## src/rtl/frame_accumulator_par.sv

```systemverilog
// -----------------------------------------------------------------------------
// frame_accumulator_par
//
// Streaming frame accumulator. Unsigned samples are summed over frames of
// FRAME_LEN samples using LANES parallel partial-sum registers (sample k of a
// frame goes to lane k mod LANES). When a frame is complete the lanes are
// folded one per cycle into a single total, which is then presented on a
// ready/valid result port. A synchronous clear aborts the frame in progress.
//
// Every add (lane or reduce) is done at RES_W+1 bits. A carry-out sets the
// sticky per-frame overflow flag; with SATURATE=1 the stored value clamps to
// all ones, otherwise it wraps modulo 2^RES_W.
//
// Ports
//   proc_clk   in   1       sole clock, rising edge
//   reset_n    in   1       asynchronous active-low reset
//   clear      in   1       synchronous frame abort (highest priority)
//   in_data    in   DATA_W  sample
//   in_valid   in   1       sample valid
//   in_ready   out  1       block accepts a sample (ACCUM only)
//   res_data   out  RES_W   frame sum
//   res_ovf    out  1       overflow/saturation occurred in this frame
//   res_valid  out  1       result valid
//   res_ready  in   1       result consumer ready
//   busy       out  1       high while reducing or holding a result
//
// Parameter constraints: RES_W >= DATA_W, LANES a power of two >= 1,
// FRAME_LEN a multiple of LANES.
// -----------------------------------------------------------------------------
module frame_accumulator_par #(
  parameter int unsigned DATA_W    = 16,
  parameter int unsigned RES_W     = 32,
  parameter int unsigned FRAME_LEN = 1024,
  parameter int unsigned LANES     = 4,
  parameter bit          SATURATE  = 1'b0
) (
  input  logic              proc_clk,
  input  logic              reset_n,
  input  logic              clear,
  input  logic [DATA_W-1:0] in_data,
  input  logic              in_valid,
  output logic              in_ready,
  output logic [RES_W-1:0]  res_data,
  output logic              res_ovf,
  output logic              res_valid,
  input  logic              res_ready,
  output logic              busy
);

  // One extra bit so the counter reaches FRAME_LEN without wrapping.
  localparam int unsigned CNT_W = $clog2(FRAME_LEN) + 1;
  // Reduce index runs 0..LANES; the final value is the publish cycle.
  localparam int unsigned RED_W = $clog2(LANES + 1);
  localparam int unsigned SEL_W = (LANES > 1) ? $clog2(LANES) : 1;
  localparam logic [CNT_W-1:0] LAST_K  = CNT_W'(FRAME_LEN - 1);
  localparam logic [RED_W-1:0] RED_END = RED_W'(LANES);

  typedef enum logic [1:0] {
    ST_ACCUM  = 2'd0,
    ST_REDUCE = 2'd1,
    ST_OUTPUT = 2'd2
  } state_t;

  state_t              state_q, state_d;
  logic [RES_W-1:0]    lane_q [LANES];
  logic [RES_W-1:0]    lane_d [LANES];
  logic [RES_W-1:0]    total_q, total_d;
  logic [CNT_W-1:0]    cnt_q, cnt_d;
  logic [RED_W-1:0]    red_q, red_d;
  logic                ovf_q, ovf_d;
  logic [RES_W-1:0]    res_data_q, res_data_d;
  logic                res_ovf_q, res_ovf_d;
  logic                res_valid_q, res_valid_d;
  logic                in_ready_q, in_ready_d;
  logic                busy_q, busy_d;

  logic [SEL_W-1:0]    lane_sel;
  logic [RES_W-1:0]    in_ext;
  logic [RES_W-1:0]    red_lane;
  logic [RES_W:0]      lane_sum;
  logic [RES_W:0]      red_sum;

  // Add with carry kept in the MSB; in saturating mode the low bits clamp to
  // all ones whenever the carry is set.
  function automatic logic [RES_W:0] add_chk(input logic [RES_W-1:0] a,
                                             input logic [RES_W-1:0] b);
    logic [RES_W:0] s;
    s = {1'b0, a} + {1'b0, b};
    if (SATURATE && s[RES_W]) begin
      s[RES_W-1:0] = '1;
    end
    return s;
  endfunction

  assign in_ext = RES_W'(in_data);

  // LANES is a power of two, so k mod LANES is just the low counter bits.
  generate
    if (LANES == 1) begin : g_sel_one
      assign lane_sel = '0;
    end else begin : g_sel_many
      assign lane_sel = cnt_q[SEL_W-1:0];
    end
  endgenerate

  always_comb begin
    red_lane = '0;
    for (int l = 0; l < LANES; l++) begin
      if (red_q == RED_W'(l)) begin
        red_lane = lane_q[l];
      end
    end
  end

  always_comb begin
    state_d     = state_q;
    lane_d      = lane_q;
    total_d     = total_q;
    cnt_d       = cnt_q;
    red_d       = red_q;
    ovf_d       = ovf_q;
    res_data_d  = res_data_q;
    res_ovf_d   = res_ovf_q;
    res_valid_d = res_valid_q;
    lane_sum    = '0;
    red_sum     = '0;

    if (clear) begin
      // Abort wins over everything, including a sample offered this cycle.
      for (int l = 0; l < LANES; l++) begin
        lane_d[l] = '0;
      end
      total_d     = '0;
      cnt_d       = '0;
      red_d       = '0;
      ovf_d       = 1'b0;
      res_valid_d = 1'b0;
      state_d     = ST_ACCUM;
    end else begin
      case (state_q)
        ST_ACCUM: begin
          if (in_valid && in_ready_q) begin
            for (int l = 0; l < LANES; l++) begin
              if (lane_sel == SEL_W'(l)) begin
                lane_sum  = add_chk(lane_q[l], in_ext);
                lane_d[l] = lane_sum[RES_W-1:0];
              end
            end
            ovf_d = ovf_q | lane_sum[RES_W];
            cnt_d = cnt_q + CNT_W'(1);
            if (cnt_q == LAST_K) begin
              red_d   = '0;
              state_d = ST_REDUCE;
            end
          end
        end

        ST_REDUCE: begin
          if (red_q != RED_END) begin
            red_sum = add_chk(total_q, red_lane);
            total_d = red_sum[RES_W-1:0];
            ovf_d   = ovf_q | red_sum[RES_W];
            red_d   = red_q + RED_W'(1);
          end else begin
            // All lanes folded: publish the total and the sticky flag.
            res_data_d  = total_q;
            res_ovf_d   = ovf_q;
            res_valid_d = 1'b1;
            state_d     = ST_OUTPUT;
          end
        end

        ST_OUTPUT: begin
          if (res_ready) begin
            for (int l = 0; l < LANES; l++) begin
              lane_d[l] = '0;
            end
            total_d     = '0;
            cnt_d       = '0;
            red_d       = '0;
            ovf_d       = 1'b0;
            res_valid_d = 1'b0;
            state_d     = ST_ACCUM;
          end
        end

        default: begin
          state_d = ST_ACCUM;
        end
      endcase
    end
  end

  // Handshake flags are registered from the next state so they line up with
  // the state they describe.
  assign in_ready_d = (state_d == ST_ACCUM);
  assign busy_d     = (state_d != ST_ACCUM);

  always_ff @(posedge proc_clk or negedge reset_n) begin
    if (!reset_n) begin
      state_q     <= ST_ACCUM;
      lane_q      <= '{default: '0};
      total_q     <= '0;
      cnt_q       <= '0;
      red_q       <= '0;
      ovf_q       <= 1'b0;
      res_data_q  <= '0;
      res_ovf_q   <= 1'b0;
      res_valid_q <= 1'b0;
      in_ready_q  <= 1'b1;
      busy_q      <= 1'b0;
    end else begin
      state_q     <= state_d;
      lane_q      <= lane_d;
      total_q     <= total_d;
      cnt_q       <= cnt_d;
      red_q       <= red_d;
      ovf_q       <= ovf_d;
      res_data_q  <= res_data_d;
      res_ovf_q   <= res_ovf_d;
      res_valid_q <= res_valid_d;
      in_ready_q  <= in_ready_d;
      busy_q      <= busy_d;
    end
  end

  assign in_ready  = in_ready_q;
  assign busy      = busy_q;
  assign res_data  = res_data_q;
  assign res_ovf   = res_ovf_q;
  assign res_valid = res_valid_q;

endmodule

```

## config.mk

```make
export PLATFORM = asap7
export DESIGN_NAME = frame_accumulator_par
export DESIGN_NICKNAME = d
export VERILOG_FILES = /design/src/rtl/frame_accumulator_par.sv
export SDC_FILE = /design/constraint.sdc
export NUM_CORES = 1
export LEC_CHECK = 0
export ABC_AREA = 1
export BUFFER_PORTS_ARGS = -buffer_cell BUFx2_ASAP7_75t_R
export CORE_MARGIN = 1.5
export CORE_UTILIZATION = 30
export CORNER = WC
export CTS_CLUSTER_SIZE = 30
export DETAILED_ROUTE_END_ITERATION = 16
export GPL_TIMING_DRIVEN = 1
export PLACE_DENSITY = 0.57
export SYNTH_ARGS = -nofsm -noshare
export SYNTH_HDL_FRONTEND = slang
export SYNTH_SLANG_ARGS = --single-unit
```

## constraint.sdc

```tcl
# times in ps, capacitances in fF
create_clock -name proc_clk -period 702 [get_ports proc_clk]
set_clock_uncertainty 20 [all_clocks]
set_input_delay 175.5 -clock proc_clk [delete_from_list [all_inputs] [get_ports proc_clk]]
set_output_delay 175.5 -clock proc_clk [all_outputs]
set_load 5 [all_outputs]
```

Word-level counts from Yosys, hierarchy flattened --
Index checks and enable logic that the tools add are counted.
Word-level totals: bits in registers 213, output and inout bits 36, logic and storage cells 110
Cells by class: $add $sub $neg 7, eq/ne operators 19, mux-type cells 47, bitwise gates (word level) 4, reduce and logical (&&, ||, !) cells 19
Operator list (count):
- two-way mux 128 bit | 3
- two-way mux 32 bit | 11
- one-hot mux 128 bit (2 select lines) | 1
- two-way mux 33 bit | 7
- adder 32 x 16 -> 33 bit | 4
- one-hot mux 32 bit (2 select lines) | 1
- adder 32 x 32 -> 33 bit | 1
- two-way mux 11 bit | 3
- != test 3 bit, second input constant | 10
- one-hot mux 11 bit (2 select lines) | 1
- AND reduction 4 bit | 5
- two-way mux 3 bit | 5
- AND reduction 3 bit | 4
- adder 11 x 1 -> 11 bit, second input constant | 1
- equality test 11 x 10 -> 1 bit, second input constant | 1
- two-way mux 2 bit | 5
- one-hot mux 3 bit (3 select lines) | 1
- equality test 2 bit, second input constant | 3
- equality test 3 x 2 -> 1 bit, second input constant | 2
- zero test 2 bit | 3
- two-way mux 1 bit | 6
- one-hot mux 2 bit (3 select lines) | 1
- nonzero test 3 bit | 2
- AND reduction 5 bit | 1
- other kinds (11) | 14

Logic depth before layout (Yosys ltp) --
Gate-level depths: netlist (run 1).
depth after elaboration 12, depth in mapped cells 19

Least setup slack after synthesis (run 1) --
No wires, ideal clock.
kind in2reg, start point input port in_data[1], end point register lane_q[15] in the netlist's numbering, setup time 34.7 ps, arrival time 707.4 ps, required time 647.3 ps, slack -60.2 ps, cell stages on the path 16, path buffers 1, cell sequence BUFx2 > XOR2x2 > NOR2x1 > AOI21x1 > INVx1 > FAx1 > NOR2x1 > OA21x2 > AND2x2 > OAI21x1 > INVx1 > AOI21x1 > OA21x2 > OAI21x1 > XOR2x2 > AO21x1
Between the ends: word-level cells in the longest chain between the ends 5
Ends and longest elaborated chain:
- start, declared | line 40 | input logic [DATA_W-1:0] in_data,
- adder 32 x 16 -> 33 bit | line 88 | s = {1'b0, a} + {1'b0, b};
- two-way mux 32 bit | line 144 | if (lane_sel == SEL_W'(l)) begin
- two-way mux 128 bit | line 142 | if (in_valid && in_ready_q) begin
- one-hot mux 128 bit (2 select lines) | line 140 | case (state_q)
- two-way mux 128 bit | line 128 | if (clear) begin
- end signal, assigned | line 214 | lane_q <= lane_d;
- end, declared | line 65 | logic [RES_W-1:0] lane_q [LANES];
No other way between the ends. The select of a mux whose other input is x is not followed. A chain may end at the register's enable or synchronous reset.

Final worst setup path (run 1) --
start point register red_q[1], end point register total_q[29]
Between the ends: word-level cells in the longest chain between the ends 9, elaborated cells on any way between the ends 15, classes of those cells add/sub: 1; eq/ne: 5; mux: 7; reduce/logical: 2
Ends and longest elaborated chain:
- start, declared | line 69 | logic [RED_W-1:0] red_q, red_d;
- start signal, assigned | line 217 | red_q <= red_d;
- zero test 3 bit | line 109 | if (red_q == RED_W'(l)) begin
- two-way mux 32 bit (4 in a row) | line 109
- adder 32 x 32 -> 33 bit | line 88
- two-way mux 32 bit | line 159 | if (red_q != RED_END) begin
- one-hot mux 32 bit (2 select lines) | line 140
- two-way mux 32 bit | line 128
- end signal, assigned | line 215 | total_q <= total_d;
- end, declared | line 67 | logic [RES_W-1:0] total_q, total_d;
Several ways; a longest one is shown, not always the timed one. The select of a mux whose other input is x is not followed.

==> results of run 1 <==
[layer usage]
metal | wire length (um) | vias to the layer above | track usage (%) | share of wire (%)
M5 | 122 | 0 | 0.793 | 1.7
M4 | 633 | 84 | 1.41 | 8.9
M3 | 3570 | 1016 | 16.4 | 50
M7 | 0 | - | 0 | 0
M6 | 0 | 0 | 0 | 0
M2 | 2820 | 11900 | 18.9 | 39
M1 | - | 7851 | - | -
[path summary, 6_finish.rpt]
kind,start,cells after the start,to,slack (ps)
max in group asynchronous,reset_n,2,lane_q[30],407
min in group proc_clk,lane_q[115],1,lane_q[115],64
worst max register to register,red_q[1],15,total_q[29],-14
worst max-delay path,red_q[1],15,total_q[29],-14
worst min-delay path,reset_n,1,lane_q[42],50
worst min register to register,lane_q[115],1,lane_q[115],64
[report_power, final]
group | switching [uW] | internal (uW)
Sequential | 15.5 | 177
Combinational | 115 | 93.5
Clock | 108 | 141
[area by class of cell]
class                           count  area [um2]
Fill cell                        4292         574
Timing Repair Buffer              365        29.9
Clock buffer                       24        6.09
Multi-Input combinational cell   1485         164
Inverter                          393        17.4
Clock inverter                      1       0.102
Sequential cell                   213        80.7
Tap cell                          276        8.05
Tie cell                          213        9.32
[flip-flops by register name (all words and copies together), names as in the netlist]
signal	count
busy	1
cnt_q	11
in_ready	1
lane_q	128
ovf_q	1
red_q	3
res_data	32
res_ovf	1
res_valid	1
state_q	2
total_q	32
[cell families (layout without fill, tap and decap cells)]
kind of cell	Yosys count	after routing	share of synthesized area, %
compound gates	556	556	23.5
xor+xnor	115	115	6.84
fa+ha+maj	20	20	1.05
buf+inv	493	783	9.55
flops	213	213	29.9
other cells	1	213	0.0162
simple gates	794	794	29.1
[what timing repair did]
action | in CTS | in global routing
resized for setup | 5 | 41
setup buffers | 2 | 45
pin swaps | 6 | 69
endpoints found under the setup margin | 8 | 23
cloned | 0 | 1
[cell usage after synthesis, types with 10 or more instances]
library cell / number / area share, %
AO32x1: 25 / 1.1
NAND2x1: 219 / 7.1
NAND2x2: 15 / 0.81
AOI22x1: 37 / 2.0
AO21x1: 127 / 4.1
XOR2x2: 65 / 3.9
AOI21x1: 100 / 4.3
NOR3x1: 50 / 3.0
OAI21x1: 144 / 6.2
MAJx2: 17 / 0.83
NOR2x2: 14 / 0.76
BUFx2: 80 / 2.2
AND2x2: 105 / 3.4
OA211x2: 11 / 0.47
OAI22x1: 29 / 1.6
AO22x1: 31 / 1.5
AND3x1: 88 / 2.8
BUFx3: 10 / 0.32
NOR2x1: 205 / 6.6
NAND3x1: 47 / 2.8
OA21x2: 39 / 1.5
AND4x1: 12 / 0.45
DFFASRHQNx1: 213 / 30
XNOR2x2: 48 / 2.8
OR3x1: 17 / 0.55
INVx1: 388 / 6.3
OR2x2: 11 / 0.36
[stage by stage]
| stage | TNS [ps] | setup WS (ps) |
|---|---|---|
| 4_1_cts | -0.313 | -0.226 |
| 5_1_grt | -254 | -25.5 |
| 3_3_place_gp | -106 | -32.4 |
| 3_5_place_dp | -205 | -37.3 |
| 2_1_floorplan | -50.6 | -21.8 |
| 6_report | -21.4 | -14.0 |
[placed cells by master, fill, tap and decap left out, drive strengths merged, types with 2 or more instances in the layout]
cell | synthesis | routed
AND2 | 106 | 106
AND3 | 88 | 88
AND4 | 12 | 12
AND5 | 2 | 2
AO21 | 128 | 128
AO22 | 32 | 32
AO221 | 2 | 2
AO32 | 25 | 25
AOI21 | 100 | 100
AOI211 | 7 | 7
AOI22 | 37 | 37
AOI221 | 2 | 2
BUF | 100 | 389
DFFASRHQN | 213 | 213
FA | 3 | 3
INV | 393 | 394
MAJ | 17 | 17
NAND2 | 234 | 234
NAND3 | 47 | 47
NOR2 | 219 | 219
NOR3 | 50 | 50
OA21 | 39 | 39
OA211 | 11 | 11
OAI21 | 144 | 144
OAI22 | 29 | 29
OR2 | 11 | 11
OR3 | 17 | 17
OR4 | 7 | 7
TIEHI | 1 | 213
XNOR2 | 49 | 49
XOR2 | 66 | 66
==> results.toml, run 1 <==
[global_routing]
grt_max_degree = 70
grt_usage_pct = 7.77
overflow = 0
grt_pass1_vias = 18700
grt_pass1_wl_mm = 10.7

[cts]
cts_buffers = 16
clock_latency_ps = 127
cts_hold_buf = 0
htree_levels = 1
clkTransAtPathRegs_ps = 27
clockBufferDepth = 3
cts_tree = "built"
cts_root_buffer = "BUFx8"
cts_sinks = 213

[logic_synthesis]
synth-seq-cells = 213
mappedNetlistArea_um2 = 270
avgSynthCellArea_um2 = 0.123
yosysUniqueCellTypes = 45
ys_warn_count = 1
seq_area_frac_synth_pct = 29.9
synth_ff_type = "DFFASRHQNx1"
synthCells = 2192
synthArstFlopShare_pct = 100

[layout]
final_cell_area_um2 = 316
utilization_pct = 35.5
antennaDiodeCount = 0
nets = 2711
syn2layout_area_growth_pct = 17.0
layout-drive-gt1-share_pct = 27.6
final_cells = 2970

[timing]
finalHoldViolCount = 0
fmaxAchievable_mhz = 1400
relSlewSlack_pct = 18.6
rsz0062_at_grt = "true"
finalWorstSetupSlack_ps = -14.0
worst_pin_slew_ps = 260
hold_ws_ps = 49.5
period_needed_ps = 716
period_share_pct = 102
slew_violations = 0
setup_viol = 4

[place]
place_congestion = 0.596
dp_cells = 2897
portBuffers = 56
dpl_cell_area_um2 = 304
dp_hpwl_mm = 5.84

[setup_path]
slowest_delay_ps = 111
slowest_stage = "DFFASRHQNx1"
cp-end-kind = "flip-flop"
crit_type = "reg -> reg"
crit_fanout = 6
worstPathRequired_ps = 762
worst-path-buf-inv = 3
cp.arrival_ps = 776
crit_family = "simple AND/OR/NAND/NOR gates"
crit_chain = "BUFx3 -> NAND2x2 -> NOR2x2 -> BUFx6f -> AOI22x1 -> NAND2x1 -> XOR2x2 -> NAND2x2 -> BUFx6f -> NOR2x2 -> NAND2x1 -> AOI21x1 -> OAI21x1 -> XOR2x1 -> OAI21x1"
cp-start-kind = "flip-flop"

[route]
drt_iter0_drc = 310
vias = 20800
drtPass1Iterations = 7
route.detailed.drc = 0
totalWireLength_mm = 7.15
ant_nets = 0
avgViaCountPerCell = 7.01
wl_per_cell_um = 2.41

[outcome]
violations = "negative setup slack"
status = "finished, violations left"

[floorplan]
die_w_um = 33.0
core_um2 = 890
rows = 110
initial_core_util_pct = 30.4
dieArea_um2 = 1090
die_y_um = 33.0
io_pins = 57

[power]
finalPower_uw = 654
ir_drop_v = 0.00117
leakagePower_uw = 3.68
powerDensity_nw_per_um2 = 2070

[worst_hold_path]
hp-class = "in -> async"

[run]
maxCapViolCount = 0
Power figures use the tool's default switching activity.
==> inputs of run 2 (changes only) <==
--- a/config.mk
+++ b/config.mk
@@ -7,13 +7,14 @@
 export LEC_CHECK = 0
 export ABC_AREA = 1
 export BUFFER_PORTS_ARGS = -buffer_cell BUFx2_ASAP7_75t_R
+export CORE_ASPECT_RATIO = 0.9
 export CORE_MARGIN = 1.5
 export CORE_UTILIZATION = 30
 export CORNER = WC
 export CTS_CLUSTER_SIZE = 30
 export DETAILED_ROUTE_END_ITERATION = 16
 export GPL_TIMING_DRIVEN = 1
-export PLACE_DENSITY = 0.57
+export PLACE_DENSITY = 0.56
 export SYNTH_ARGS = -nofsm -noshare
 export SYNTH_HDL_FRONTEND = slang
 export SYNTH_SLANG_ARGS = --single-unit
==> constraint.sdc (replaced) <==
# times in ps, capacitances in fF
create_clock -name proc_clk -period 850 [get_ports proc_clk]
set_clock_uncertainty 20 [all_clocks]
set_input_delay 212.5 -clock proc_clk [delete_from_list [all_inputs] [get_ports proc_clk]]
set_output_delay 212.5 -clock proc_clk [all_outputs]
set_load 5 [all_outputs]
==> results.toml, run 2 (synthesis gave the netlist of run 1 again) <==
[setup_path]
crit_chain = "BUFx2 -> NOR2x2 -> BUFx2 -> AOI22x1 -> NAND2x1 -> XOR2x2 -> NAND2x2 -> INVx1 -> NAND2x1 -> NOR2x1 -> NAND2x1 -> AOI21x1 -> OAI21x1 -> NAND2x1 -> OAI21x1"
crit_type = "reg -> reg"
slowest_delay_ps = 130
crit_top_cell = "NAND2x1"
worstPathRequired_ps = 921
cp-end-kind = "flip-flop"
crit_fanout = 9
crit_path_start = "red_q[0]"
cp.arrival_ps = 874
r2r-start = "red_q[0]"
worst-path-buf-inv = 3
slowest_stage = "DFFASRHQNx1"
crit_family = "simple AND/OR/NAND/NOR gates"
cp-start-kind = "flip-flop"

[global_routing]
overflow = 0
grt_pass1_vias = 17400
grt_usage_pct = 7.50
grt_pass1_wl_mm = 10.3
grt_max_degree = 64

[place]
dp_hpwl_mm = 5.70
place_congestion = 0.606
portBuffers = 56
place_ws_ps = 38.9
dpl_cell_area_um2 = 287
dp_cells = 2669

[cts]
htree_levels = 1
cts_setup_buffers = 0
clockBufferDepth = 3
cts_buffers = 16
cts_tree = "built"
cts_root_buffer = "BUFx8"
cts_hold_buf = 0
ctsResizeCount = 0
cts_sinks = 213
clock_latency_ps = 126
clkTransAtPathRegs_ps = 22

[route]
wirelength_m2_mm = 3.07
route.detailed.drc = 0
drtPass1Iterations = 4
wl_m4_um = 699
dr_wl_m3_mm = 3.10
drt_iter0_drc = 339
wl_per_cell_um = 2.58
totalWireLength_mm = 6.97
vias = 19700
avgViaCountPerCell = 7.32
ant_nets = 0

[layout]
nets = 2450
antennaDiodeCount = 0
seqCellArea_um2 = 80.7
utilization_pct = 33.0
final_cell_area_um2 = 293
syn2layout_area_growth_pct = 8.43
layout-drive-gt1-share_pct = 19.1
largest_register = "lane_q"
largest_reg_flops = 128
fillers = 4212
mostFrequentLayoutCells = "INVx1 (386), NAND2x1 (219), DFFASRHQNx1 (213), TIEHIx1 (213), NOR2x1 (205)"
final_cells = 2696
layout_commonest_cell = "INVx1"
multi_input_area_um2 = 164

[timing]
period_needed_ps = 802
worst_pin_slew_ps = 203
slew_violations = 0
fmaxAchievable_mhz = 1250
setup_viol = 0
rsz0062_at_grt = "false"
finalHoldViolCount = 0
tns_ps = 0
period_share_pct = 94.4
relSlewSlack_pct = 36.4
finalWorstSetupSlack_ps = 47.8

[floorplan]
die_w_um = 34.6
initial_core_util_pct = 30.5
die_y_um = 31.5
rows = 104
core_um2 = 887
dieArea_um2 = 1090
io_pins = 57

[worst_hold_path]
hp-start = "lane_q[115]"
hp-class = "reg -> reg"

[power]
leakagePower_uw = 3.11
ir_drop_v = 0.00105
powerDensity_nw_per_um2 = 1790

[run]
maxCapViolCount = 0

[outcome]
status = "finished, final reports clean"
[run 2: changes by cell type in the layout (fill, tap and decap cells not counted), moves of 4 or more]
cell | previous run | this run
NOR2x1 | 201 | 205
INVx1 | 378 | 386
BUFx2 | 300 | 90
NAND2x1 | 213 | 219
NOR2x2 | 18 | 14
BUFx3 | 32 | 7
BUFx6f | 27 | 3
INVx2 | 15 | 7
NAND2x2 | 21 | 15
[run 2: layout make-up]
cell class                      instances  area share [%]
Timing Repair Buffer                  104            2.79
Sequential cell                       213            27.6
Clock inverter                          5           0.149
Tap cell                              261            2.60
Clock buffer                           22            1.98
Inverter                              393            5.90
Multi-Input combinational cell       1485            55.8
Tie cell                              213            3.18
[run 2: metal layers]
| metal | part of all wire, % | track usage, % |
|---|---|---|
| M2 | 44 | 20.0 |
| M3 | 45 | 13.8 |
| M4 | 10 | 2.20 |
| M5 | 1.3 | 0.750 |
| M6 | 0 | 0 |
| M7 | 0 | 0 |
[run 2: path summary, 6_finish.rpt]
kind,cells past startpoint,end,slack [ps]
max,15,total_q[27],48
min,1,lane_q[115],65
max reg2reg,15,total_q[27],48
min reg2reg,1,lane_q[115],65
max in group asynchronous,2,in_ready,503
min in group asynchronous,1,res_data[3],82
[run 2: through the flow]
step                hold WS (ps)  total power [uW]
floorplan                   60.6               297
global placement            64.8               320
detailed placement          64.9               321
CTS                         64.7               528
global route                68.9               545
finish                      64.6               525
[run 2: where the power goes]
group	internal (uW)	switching, uW	total, uW
combinational	65.9	89.7	158
clock	113	92.7	206
sequential	147	14.1	161
==> inputs of run 3 (changes only) <==
--- a/config.mk
+++ b/config.mk
@@ -7,7 +7,7 @@
 export LEC_CHECK = 0
 export ABC_AREA = 1
 export BUFFER_PORTS_ARGS = -buffer_cell BUFx2_ASAP7_75t_R
-export CORE_ASPECT_RATIO = 0.9
+export CORE_ASPECT_RATIO = 0.5
 export CORE_MARGIN = 1.5
 export CORE_UTILIZATION = 30
 export CORNER = WC
@@ -18,3 +18,4 @@
 export SYNTH_ARGS = -nofsm -noshare
 export SYNTH_HDL_FRONTEND = slang
 export SYNTH_SLANG_ARGS = --single-unit
+export TNS_END_PERCENT = 30
==> results.toml, run 3 (synthesis gave the netlist of run 1 again) <==
[route]
ant_nets = 0
route.detailed.drc = 0
totalWireLength_mm = 6.79
wl_per_cell_um = 2.58
drtPass1Iterations = 4
avgViaCountPerCell = 7.41
vias = 19500
dr_wl_m3_mm = 3.43
wirelength_m2_mm = 2.78
drt_iter0_drc = 427
wl_m4_um = 459

[layout]
syn2layout_area_growth_pct = 7.50
nets = 2449
mostFrequentLayoutCells = "INVx1 (386), NAND2x1 (219), DFFASRHQNx1 (213), TIEHIx1 (213), NOR2x1 (205)"
layout-drive-gt1-share_pct = 19.1
fillers = 4273
largest_register = "lane_q"
layout_commonest_cell = "INVx1"
antennaDiodeCount = 0
largest_reg_flops = 128

[global_routing]
grt_max_degree = 70
overflow = 0
grt_pass1_wl_mm = 10.1
grt_usage_pct = 7.29
grt_pass1_vias = 17200

[place]
place_ws_ps = 26.0
dp_hpwl_mm = 5.47
portBuffers = 56
place_congestion = 0.591

[worst_hold_path]
hold_path_end = "lane_q[115]"
hp-start = "lane_q[115]"
min_path_cells = 1
hp-class = "reg -> reg"

[cts]
cts_setup_buffers = 0
clockBufferDepth = 3
cts_hold_buf = 0
cts_tree = "built"
ctsResizeCount = 0
cts_sinks = 213
cts_root_buffer = "BUFx8"
clock_latency_ps = 122
htree_levels = 1
cts_buffers = 15
clkTransAtPathRegs_ps = 23

[floorplan]
initial_core_util_pct = 30.3
io_pins = 57
core_um2 = 893
die_w_um = 45.4
rows = 78
die_y_um = 24.2
dieArea_um2 = 1100

[timing]
tns_ps = 0
rsz0062_at_grt = "false"
fmaxAchievable_mhz = 1270
period_share_pct = 92.9
period_needed_ps = 789
finalWorstSetupSlack_ps = 60.7
relSlewSlack_pct = 24.8
finalHoldViolCount = 0
slew_violations = 0
setup_viol = 0
worst_pin_slew_ps = 241

[setup_path]
r2r_end = "total_q[22]"
cp.arrival_ps = 853
crit_fanout = 12
crit_type = "reg -> reg"
r2r-start = "red_q[1]"
reg2reg_setup_slack_ps = 61
r2r_cells = 15
cp-start-kind = "flip-flop"
cp-end-kind = "flip-flop"
worstPathRequired_ps = 914

[power]
leakagePower_uw = 3.09
ir_drop_v = 0.00101
powerDensity_nw_per_um2 = 1760

[outcome]
status = "finished, final reports clean"

[run]
maxCapViolCount = 0
-- run 3: cell count changes in the layout (fill, tap and decap cells not counted) --
| cell | change |
|---|---|
| BUFx2 | +5 |
| BUFx5 | -2 |
| BUFx8 | -2 |
| BUFx10 | +3 |
| BUFx16f | -2 |
| INVx5 | -1 |
| BUFx3 | -3 |
-- run 3: worst max path at each step --
| stage | slack (ps) | to | start |
|---|---|---|---|
| 6_report | 61 | total_q[22] | red_q[1] |
| 5_1_grt | 33 | total_q[22] | red_q[1] |
| 4_1_cts | 70 | total_q[30] | red_q[0] |
| 3_5_place_dp | 26 | lane_q[15] | in_data[0] |
| 3_3_place_gp | 24 | lane_q[15] | in_data[0] |
| 2_1_floorplan | 51 | lane_q[15] | in_data[1] |
-- run 3: report_power, final --
part           internal [uW]  switching, uW
Combinational           65.8           88.8
Sequential               146           13.4
Clock                    105           89.1
-- run 3: metal layers --
metal  up-vias  track usage, %  share of wire [%]
M1        7328               -                  -
M2       11200            17.6                 41
M3         815            15.6                 51
M4          88            1.09                6.8
M5           0           0.820                1.8
M6           0               0                  0
M7           -               0                  0
-- run 3: area by class of cell --
class / instances / area, um2 / area share [%]
Tap cell: 196 / 5.72 / 1.97
Clock inverter: 4 / 0.335 / 0.115
Tie cell: 213 / 9.32 / 3.21
Clock buffer: 21 / 5.41 / 1.86
Sequential cell: 213 / 80.7 / 27.8
Multi-Input combinational cell: 1485 / 164 / 56.3
Timing Repair Buffer: 104 / 8.05 / 2.77
Inverter: 393 / 17.3 / 5.95
-- run 3: per-stage QoR --
stage,area (um2),cells,total power (uW),hold WS [ps],util [%]
2_1_floorplan,279,2404,297,60.6,-
3_3_place_gp,285,2604,320,63.4,31.9
3_5_place_dp,285,2604,320,64.9,31.9
4_1_cts,290,2629,516,64.8,32.5
5_1_grt,290,2629,532,70.6,32.5
6_report,290,2629,512,65.1,32.5
-- run 3: worst max-delay path, stage by stage (launching register included) --
cell         delay [ps]
DFFASRHQNx1         149
NAND2x1              48
BUFx2                89
NOR3x1               44
NOR2x1               33
INVx1                21
OAI21x1              45
NAND2x2              38
NOR2x2               25
NOR2x1               20
AOI21x1              52
NAND2x2              33
AND2x2               43
OAI21x1              31
OAI21x1              22
OAI21x1              24
